**config.mk**
```make
export PLATFORM = ihp-sg13g2
export DESIGN_NAME = rr_mux
export DESIGN_NICKNAME = d
export VERILOG_FILES = /design/src/rtl/rr_mux.sv
export SDC_FILE = /design/constraint.sdc
export NUM_CORES = 1
export LEC_CHECK = 0
export BUFFER_PORTS_ARGS = -buffer_cell sg13g2_buf_2
export CAP_MARGIN = 10
export CORE_UTILIZATION = 30
export CTS_BUF_LIST = sg13g2_buf_8
export DETAILED_ROUTE_END_ITERATION = 8
export PLACE_DENSITY = 0.69
export SETUP_SLACK_MARGIN = 0.05
export SLEW_MARGIN = 20
export SYNTH_ARGS = -nofsm -noshare
export SYNTH_HDL_FRONTEND = slang
export SYNTH_SLANG_ARGS = --single-unit
```
**constraint.sdc**
```tcl
create_clock -name clk_i -period 1.6 [get_ports clk_i]
set_input_delay 0.08 -clock clk_i [delete_from_list [all_inputs] [get_ports clk_i]]
set_output_delay 0.08 -clock clk_i [all_outputs]
set_load 0.03 [all_outputs]
```
**src/rtl/rr_mux.sv**
```systemverilog
// rr_mux: N-way, W-bit round-robin arbitrating multiplexer with valid/ready on every port.
// Define RR_MUX_OUT_REG_EN for a one-entry registered output; undefined gives a combinational bypass with grant lock.
module rr_mux #(
  parameter  int NumInp    = 4,
  parameter  int DataWidth = 8,
  localparam int IdxWidth  = $clog2(NumInp)
) (
  input  logic                          clk_i,
  input  logic                          rst_ni,
  input  logic [NumInp-1:0]             valid_i,
  output logic [NumInp-1:0]             ready_o,
  input  logic [NumInp*DataWidth-1:0]   data_i,
  output logic                          valid_o,
  input  logic                          ready_i,
  output logic [DataWidth-1:0]          data_o,
  output logic [IdxWidth-1:0]           idx_o
);

  logic [DataWidth-1:0] data_arr [NumInp];
  logic [IdxWidth-1:0]  rr_q;
  logic [IdxWidth-1:0]  rr_next;
  logic [IdxWidth-1:0]  arb_idx;
  logic [IdxWidth-1:0]  grant_idx;
  logic [IdxWidth-1:0]  cand_idx;
  logic                 arb_valid;
  logic                 grant_valid;
  logic                 ready_en;
  logic                 in_fire;
  int                   cand;

  generate
    for (genvar gi = 0; gi < NumInp; gi++) begin : g_chan
      assign data_arr[gi] = data_i[gi*DataWidth +: DataWidth];
      assign ready_o[gi]  = rst_ni & grant_valid & ready_en & (grant_idx == IdxWidth'(gi));
    end
  endgenerate

  // Scan from the farthest candidate back to rr_q so the last hit is the first in priority order.
  always_comb begin
    arb_valid = 1'b0;
    arb_idx   = '0;
    cand      = 0;
    cand_idx  = '0;
    for (int off = NumInp - 1; off >= 0; off--) begin
      cand = int'(rr_q) + off;
      if (cand >= NumInp) begin
        cand = cand - NumInp;
      end
      cand_idx = cand[IdxWidth-1:0];
      if (valid_i[cand_idx]) begin
        arb_valid = 1'b1;
        arb_idx   = cand_idx;
      end
    end
  end

  assign rr_next = (grant_idx == IdxWidth'(NumInp - 1)) ? '0 : grant_idx + 1'b1;
  assign in_fire = grant_valid & ready_en;

  always_ff @(posedge clk_i or negedge rst_ni) begin
    if (!rst_ni) begin
      rr_q <= '0;
    end else if (in_fire) begin
      rr_q <= rr_next;
    end
  end

`ifdef RR_MUX_OUT_REG_EN
  logic                 valid_q;
  logic [DataWidth-1:0] data_q;
  logic [IdxWidth-1:0]  idx_q;

  assign grant_valid = arb_valid;
  assign grant_idx   = arb_idx;
  assign ready_en    = !valid_q | ready_i;

  always_ff @(posedge clk_i or negedge rst_ni) begin
    if (!rst_ni) begin
      valid_q <= 1'b0;
      data_q  <= '0;
      idx_q   <= '0;
    end else if (in_fire) begin
      valid_q <= 1'b1;
      data_q  <= data_arr[grant_idx];
      idx_q   <= grant_idx;
    end else if (valid_q && ready_i) begin
      valid_q <= 1'b0;
    end
  end

  assign valid_o = valid_q;
  assign data_o  = data_q;
  assign idx_o   = idx_q;
`else
  logic                lock_q;
  logic [IdxWidth-1:0] lock_idx_q;

  // A stalled offer keeps its channel even if a higher-priority source turns valid.
  assign grant_idx   = lock_q ? lock_idx_q : arb_idx;
  assign grant_valid = lock_q ? valid_i[lock_idx_q] : arb_valid;
  assign ready_en    = ready_i;

  always_ff @(posedge clk_i or negedge rst_ni) begin
    if (!rst_ni) begin
      lock_q     <= 1'b0;
      lock_idx_q <= '0;
    end else begin
      lock_q <= grant_valid & !ready_i;
      if (grant_valid && !ready_i) begin
        lock_idx_q <= grant_idx;
      end
    end
  end

  assign valid_o = rst_ni & grant_valid;
  assign data_o  = (rst_ni && grant_valid) ? data_arr[grant_idx] : '0;
  assign idx_o   = (rst_ni && grant_valid) ? grant_idx : '0;
`endif

endmodule

```
==> flow_summary.yaml, run 1 <==
run_status:
  status: "finished, final reports clean"
floorplan:
  initial_core_util: 0.318
  taps: 0
  rows: 16
  die_h_microns: 98.8
  die_x_microns: 98.8
  io_pins: 54
  coreArea_sq_um: 3830
  die_area_sq_um: 9750
synthesis:
  synth_flop_cell: "dfrbpq_1"
  syn-num-nets: 109
  synth_area_sq_um: 1220
  synth.avg_cell_area_sq_um: 17.4
  synth_area_leaders: "mux4_1, dfrbpq_1, buf_16, mux2_1, and2_1"
  netlist_top_cells_count: "and2_1, mux4_1, nor2_1"
  synthCells: 70
  synth_most_common_cell: "and2_1"
  synth_warnings: 1
  synth_top_area_cell: "mux4_1"
  synthDistinctLibCells: 25
  ys_seq_elements: 5
  ys_seq_area_frac: 0.201
  synth_top_area_frac: 0.250
power:
  power_frac_clock: 0.154
  peakVddDrop_mv: 6.39
  switchingPower_w: 0.000413
  p_seq_frac: 0.247
  comb_power_share: 0.599
  p_sw_frac: 0.349
  leakagePower_nw: 144
  internal-power_w: 0.000770
  pwr_density_cell_nw_per_um2: 694
detailed_routing:
  via_per_inst: 5.60
  antenna_left: 0
  drt_pass1_iterations: 4
  postRouteWirelength_microns: 3600
  wire_per_inst_microns: 27.9
  route.detailed.drc: 0
  dr.first_iter.drc_count: 85
  num_vias: 723
clock_network:
  path_clk_slew_ps: 20
  clk_latency_ps: 120
  cts_max_level: 1
  cts_setup_buffers: 0
  cts-buffers-inserted: 3
  clock-sinks: 5
  hold_buffers: 0
  cts_resized: 0
  clockBufferDepth: 2
  cts-root-buf: "buf_8"
  cts_tree: "built"
placement:
  dp.cells: 125
  port-buffer-count: 53
  dp_hpwl_microns: 3140
  finalWeightedCongestion: 0.615
setup_path:
  r2r-start: "rr_q[0]$_DFFE_PN0P_"
  cp.arrival_ps: 1360
  startpoint_type: "flop"
  timing.rr.end: "lock_idx_q[0]$_DFFE_PN0P_"
  worst_r2r_path_depth: 7
  startpoint: "rr_q[0]$_DFFE_PN0P_"
  rrSetupSlack_ps: 380
  critPathRequiredTime_ps: 1520
  endpoint_kind: "output port"
  critical_path_class: "reg -> out"
  path_max_fanout: 5
global_routing:
  top_usage_layer: "Metal2"
  grtUsageTotal: 0.0521
  grtUsagemetal4: 0
  grt-ovfl-total: 0
  gr-usage-metal3: 0.0820
  grt_pass1_wl_microns: 5400
  globalRoutemetal2Util: 0.132
  grt_start_max_net_pins: 9
  grt_pass1_vias: 800
  antenna_found_initial: 0
job:
  drv_cap: 0
final_layout:
  final_util: 0.445
  multi_input_area_sq_um: 813
  fin_cells: 129
  regArea_sq_um: 245
  area_growth_pct: 39.9
  final_nets: 169
  nFillCells: 247
  antenna_cells: 0
  drive_gt1_frac: 0.504
timing:
  tns_ps: 0
  drv_fanout: 0
  drv_slew: 0
  finalCritPeriodShare: 0.899
  rsz0062_at_grt: "no"
  period_needed_ps: 1440
  setup_viol: 0
  worst-slew-pin-transition_ps: 282
  hold_viol: 0
  fin_skew_ps: 0.562
  slew_headroom: 0.887
  fmax_mhz: 695
worst_hold_path:
  hold_class: "in -> async"
[worst max-delay path by stage]
stage | cells past startpoint | slack (ps) | end
floorplan | 6 | 420 | ready_o[0]
finish | 7 | 160 | data_o[0]
detailed placement | 8 | 270 | ready_o[1]
global placement | 8 | 310 | data_o[0]
global route | 7 | 50 | data_o[2]
CTS | 8 | 140 | ready_o[1]
[power by group through the flow]
stage / combinational (W) / sequential (W) / clock [W]
2_1_floorplan: 0.000642 / 0.000274 / 0
3_3_place_gp: 0.000685 / 0.000288 / 0
3_5_place_dp: 0.000698 / 0.000292 / 0
4_1_cts: 0.000700 / 0.000292 / 0.000184
5_1_grt: 0.000755 / 0.000299 / 0.000190
6_report: 0.000709 / 0.000293 / 0.000182
[cells in the final DEF, fill, tap and decap left out, drive strengths merged]
master | netlist | final
buf | 4 | 62
and2 | 9 | 9
mux4 | 8 | 8
nor2 | 6 | 6
inv | 5 | 6
mux2 | 5 | 5
o21ai | 5 | 5
dfrbpq | 5 | 5
nand2 | 5 | 5
nand2b | 4 | 4
or3 | 2 | 2
nand4 | 2 | 2
a221oi | 2 | 2
or2 | 2 | 2
or4 | 1 | 1
a21o | 1 | 1
a21oi | 1 | 1
nand3 | 1 | 1
xnor2 | 1 | 1
and3 | 1 | 1
[sequential cells by signal (all words and copies together), names as in the netlist]
| signal | cells |
|---|---|
| lock_idx_q | 2 |
| rr_q | 2 |
| lock_q | 1 |
[metal layers]
| metal | part of all wire | wire length (microns) |
|---|---|---|
| Metal2 | 0.55 | 1980 |
| Metal3 | 0.44 | 1570 |
| Metal4 | 0.015 | 55 |
| Metal5 | 0 | 0 |
[area by class of cell]
| class | instances | share of cell area |
|---|---|---|
| Multi-Input combinational cell | 56 | 0.477 |
| Timing Repair Buffer | 59 | 0.316 |
| Sequential cell | 5 | 0.144 |
| Clock buffer | 3 | 0.0415 |
| Inverter | 5 | 0.0191 |
| Clock inverter | 1 | 0.00319 |
[critical path: stages (launching register included)]
cell	delay (ps)
dfrbpq_1	230
nand2b_1	80
a21o_1	120
o21ai_1	200
buf_2	180
mux4_1	240
and2_1	90
buf_2	110
[metrics by stage]
step	area (sq um)	hold WS, ps	total power [W]	setup WS, ps
global placement	1620	302	0.000973	308
CTS	1700	181	0.00118	137
global route	1710	185	0.00124	54.3
finish	1710	178	0.00118	161
detailed placement	1620	305	0.000989	272
floorplan	1220	177	0.000915	421
[logic make-up after synthesis]
kind of cell | synth area share
simple gates | 0.251
mux | 0.324
compound gates | 0.0789
buf+inv | 0.132
flops | 0.201
xor+xnor | 0.0119
Note: power is estimated with default switching activity, not from simulation.
==> run 2: changes to the inputs <==
--- a/config.mk
+++ b/config.mk
@@ -10,7 +10,6 @@
 export CORE_UTILIZATION = 30
 export CTS_BUF_LIST = sg13g2_buf_8
 export DETAILED_ROUTE_END_ITERATION = 8
-export PLACE_DENSITY = 0.69
 export SETUP_SLACK_MARGIN = 0.05
 export SLEW_MARGIN = 20
 export SYNTH_ARGS = -nofsm -noshare
==> run 2 against run 1 <==
Via count is 5.3% lower. Global-route usage is 0.40 points lower. Core utilization is 0.095 points lower. Setup slack better by 32 ps. Largest cell class unchanged. Wire length is 8.6% lower. Cell area is 0.21% lower. Final cell count is 0.78% higher. Critical path type unchanged.
==> flow_summary.yaml, run 2 (synthesis gave the netlist of run 1 again) <==
timing:
  worst-slew-pin-transition_ps: 282
  drv_fanout: 0
  slew_headroom: 0.887
  fmax_mhz: 711
  setup_viol: 0
  finalCritPeriodShare: 0.879
  hold_viol: 0
  fin_skew_ps: 0.122
  rsz0062_at_grt: "no"
  drv_slew: 0
  period_needed_ps: 1410
  setup_slack_ps: 193
  tns_ps: 0
clock_network:
  clockBufferDepth: 2
  hold_buffers: 0
  clk_latency_ps: 120
  clock-sinks: 5
  cts-buffers-inserted: 3
  cts_tree: "built"
  cts_max_level: 1
  cts-root-buf: "buf_8"
  path_clk_slew_ps: 20
  cts_resized: 0
  cts_setup_buffers: 0
placement:
  dp_hpwl_microns: 2900
  dpl_cell_area_sq_um: 1620
  finalWeightedCongestion: 0.617
  port-buffer-count: 53
  dp_slack_ps: 245
final_layout:
  regArea_sq_um: 245
  antenna_cells: 0
  multi_input_area_sq_um: 813
  final_nets: 170
  area_growth_pct: 39.6
  fin_area_sq_um: 1700
  drive_gt1_frac: 0.477
  reg_top3: "lock_idx_q x2, rr_q x2, lock_q x1"
  final_cell_mix: "buf_2, and2_1, mux4_1, nor2_1"
  nFillCells: 247
  mostFrequentLayoutCell: "buf_2"
run_status:
  status: "finished, final reports clean"
detailed_routing:
  drt_pass1_iterations: 3
  antenna_left: 0
  postRouteWirelength_microns: 3290
  wl_metal4_microns: 3
  wl_metal3_microns: 1690
  drt-metal2-wl_microns: 1600
  route.detailed.drc: 0
  wire_per_inst_microns: 25.3
  num_vias: 685
  via_per_inst: 5.27
  dr.first_iter.drc_count: 28
floorplan:
  die_x_microns: 98.8
  io_pins: 54
  die_h_microns: 98.8
  coreArea_sq_um: 3830
  die_area_sq_um: 9750
  initial_core_util: 0.318
  taps: 0
  rows: 16
global_routing:
  antenna_found_initial: 0
  grt-ovfl-total: 0
  grt_pass1_vias: 797
  grt_start_max_net_pins: 9
  grtUsageTotal: 0.0481
  grt_pass1_wl_microns: 5000
setup_path:
  cp.arrival_ps: 1330
  critical_path_class: "reg -> out"
  endpoint_kind: "output port"
  path_max_fanout: 7
  startpoint: "rr_q[1]$_DFFE_PN0P_"
  rrSetupSlack_ps: 390
  critPathRequiredTime_ps: 1520
  startpoint_type: "flop"
  r2r-start: "rr_q[1]$_DFFE_PN0P_"
power:
  peakVddDrop_mv: 3.00
  power_w: 0.00116
  pwr_density_cell_nw_per_um2: 680
  leakagePower_nw: 143
worst_hold_path:
  hold_class: "in -> async"
job:
  drv_cap: 0
## run 2: cell types whose count changed in the layout (fill, tap and decap cells not counted), sizes merged
cell  change
buf       +1
## run 2: area by class of cell
class | instances | share of cell area
clock inverters | 1 | 0.00320
repair buffers | 60 | 0.314
inverters | 5 | 0.0192
clock buffers | 3 | 0.0416
flip-flops and latches | 5 | 0.144
multi-input cells | 56 | 0.478
## run 2: final timing paths
| check | to | cells after the start |
|---|---|---|
| min in group clk_i | lock_q$_DFF_PN0_ | 4 |
| hold reg to reg | lock_idx_q[1]$_DFFE_PN0P_ | 2 |
| max in group asynchronous | rr_q[1]$_DFFE_PN0P_ | 1 |
| setup reg to reg | rr_q[1]$_DFFE_PN0P_ | 7 |
| hold / removal | lock_q$_DFF_PN0_ | 1 |
| setup / recovery | data_o[6] | 8 |
## run 2: power breakdown
group	switching, W	internal [W]
Sequential	0.0000431	0.000242
Combinational	0.000310	0.000383
Clock	0.0000399	0.000139
## run 2: critical path, stage by stage (launching register included)
cell      delay (ps)
dfrbpq_1         240
nand2b_1         110
a21oi_1           70
o21ai_1          110
buf_2            190
buf_1            150
mux4_1           150
and2_1            80
buf_2            110
## run 2: through the flow
stage,instances,util,hold slack (ps)
2_1_floorplan,70,-,177
4_1_cts,130,0.444,186
3_3_place_gp,126,0.424,303
5_1_grt,130,0.444,188
3_5_place_dp,126,0.424,308
6_report,130,0.444,185
## run 2: routing by layer
| metal | global-route usage | share of wire | vias up |
|---|---|---|---|
| Metal5 | 0 | 0 | - |
| Metal4 | 0 | 0.00091 | 0 |
| Metal3 | 0.0859 | 0.51 | 2 |
| Metal2 | 0.109 | 0.49 | 291 |
| Metal1 | - | - | 392 |
==> run 3: changes to the inputs <==
--- a/config.mk
+++ b/config.mk
@@ -5,11 +5,12 @@
 export SDC_FILE = /design/constraint.sdc
 export NUM_CORES = 1
 export LEC_CHECK = 0
-export BUFFER_PORTS_ARGS = -buffer_cell sg13g2_buf_2
 export CAP_MARGIN = 10
-export CORE_UTILIZATION = 30
+export CORE_AREA = 18 18 81 84
 export CTS_BUF_LIST = sg13g2_buf_8
 export DETAILED_ROUTE_END_ITERATION = 8
+export DIE_AREA = 0 0 99 102
+export DONT_BUFFER_PORTS = 1
 export SETUP_SLACK_MARGIN = 0.05
 export SLEW_MARGIN = 20
 export SYNTH_ARGS = -nofsm -noshare
==> run 3 against run 2 <==
Critical path depth shrank 2. Flip-flop and latch count is the same. Wire length shrank 9.8%. Die area grew 3.6%. Setup slack lost 3.6 ps.
==> flow_summary.yaml, run 3 (synthesis gave the netlist of run 1 again) <==
setup_path:
  critical_path_class: "reg -> out"
  critPathRequiredTime_ps: 1520
  endpoint_kind: "output port"
  path_cells: "inv_1 -> mux2_1 -> o21ai_1 -> buf_1 -> mux4_1 -> and2_1"
  worst_r2r_path_depth: 7
  startpoint: "lock_q$_DFF_PN0_"
  path_max_fanout: 7
  r2r-start: "lock_q$_DFF_PN0_"
  startpoint_type: "flop"
  slowest_delay_ps: 280
  cp_slowest_cell: "mux4_1"
  endpoint: "data_o[0]"
  timing.rr.end: "rr_q[0]$_DFFE_PN0P_"
  rrSetupSlack_ps: 420
  cp.arrival_ps: 1330
global_routing:
  grt_pass1_vias: 536
  grt-ovfl-total: 0
  grt_start_max_net_pins: 9
  grt_pass1_wl_microns: 4320
  grtUsageTotal: 0.0423
  antenna_found_initial: 0
detailed_routing:
  num_vias: 545
  via_per_inst: 7.17
  wire_per_inst_microns: 39.1
  wl_metal4_microns: 8
  route.detailed.drc: 0
  antenna_left: 0
  wl_metal3_microns: 1350
  drt-metal2-wl_microns: 1610
  dr.first_iter.drc_count: 69
  drt_pass1_iterations: 4
  postRouteWirelength_microns: 2970
power:
  peakVddDrop_mv: 11.5
  leakagePower_nw: 181
  pwr_density_cell_nw_per_um2: 880
timing:
  hold_viol: 0
  fmax_mhz: 709
  tns_ps: 0
  drv_fanout: 0
  setup_viol: 0
  rsz0062_at_grt: "no"
  worst-slew-pin-transition_ps: 320
  fin_skew_ps: 1.58
  finalCritPeriodShare: 0.882
  drv_slew: 0
  slew_headroom: 0.873
  period_needed_ps: 1410
floorplan:
  die_h_microns: 102
  rows: 17
  taps: 0
  die_x_microns: 99
  coreArea_sq_um: 4010
  initial_core_util: 0.304
  io_pins: 54
  die_area_sq_um: 10100
clock_network:
  cts_setup_buffers: 0
  path_clk_slew_ps: 20
  cts-root-buf: "buf_8"
  clock-sinks: 5
  cts-buffers-inserted: 3
  clockBufferDepth: 2
  hold_buffers: 0
  clk_latency_ps: 120
  cts_resized: 0
  cts_max_level: 1
  cts_tree: "built"
worst_hold_path:
  hold_class: "in -> async"
job:
  drv_cap: 0
final_layout:
  final_cell_mix: "and2_1, mux4_1, nor2_1"
  regArea_sq_um: 245
  final_nets: 116
  fin_cells: 76
  mostFrequentLayoutCell: "and2_1"
  multi_input_area_sq_um: 813
  nFillCells: 268
  drive_gt1_frac: 0.118
  antenna_cells: 0
  area_growth_pct: 0.000246
  reg_top3: "lock_idx_q x2, rr_q x2, lock_q x1"
placement:
  dp.cells: 72
  finalWeightedCongestion: 0.574
  dp_hpwl_microns: 2620
  port-buffer-count: 0
run_status:
  status: "finished, final reports clean"
run 3: through the flow:
step	setup WS [ps]	util	hold slack (ps)	area [sq um]	power, W
6_report	190	0.304	54.5	1220	0.00107
3_5_place_dp	275	0.285	180	1140	0.000893
3_3_place_gp	305	0.285	179	1140	0.000885
4_1_cts	133	0.304	53.6	1220	0.00108
5_1_grt	67.0	0.304	49.0	1220	0.00114
2_1_floorplan	421	-	177	1220	0.000915
run 3: worst min-delay path by stage:
stage / from / to / cells after the start
2_1_floorplan: rst_ni / lock_idx_q[0]$_DFFE_PN0P_ / 0
3_3_place_gp: rst_ni / lock_idx_q[0]$_DFFE_PN0P_ / 0
3_5_place_dp: rst_ni / lock_idx_q[0]$_DFFE_PN0P_ / 0
4_1_cts: rst_ni / rr_q[0]$_DFFE_PN0P_ / 0
5_1_grt: rst_ni / rr_q[0]$_DFFE_PN0P_ / 0
6_report: rst_ni / rr_q[0]$_DFFE_PN0P_ / 0
run 3: area by class of cell:
class / count / share of cell area
inverters: 5 / 0.0268
repair buffers: 6 / 0.0432
flip-flops and latches: 5 / 0.201
clock inverters: 1 / 0.00446
clock buffers: 3 / 0.0580
multi-input cells: 56 / 0.667
run 3: power by group:
group	total, W	switching, W	internal, W
registers	0.000286	0.0000442	0.000242
clock network	0.000186	0.0000465	0.000139
logic	0.000600	0.000286	0.000315
total	0.00107	0.000376	0.000696
run 3: metal layers:
metal / up-vias / track usage / share of wire
Metal1: 280 / - / -
Metal2: 261 / 0.110 / 0.54
Metal3: 4 / 0.0639 / 0.46
Metal4: 0 / 0 / 0.0027
Metal5: - / 0 / 0
run 3: worst max-delay path: cells and delay by family, from the launching register on:
kind            cells  cell delay [ps]
simple gates        1              160
mux                 2              450
compound gates      1               60
flops               1              210
buf+inv             2              330
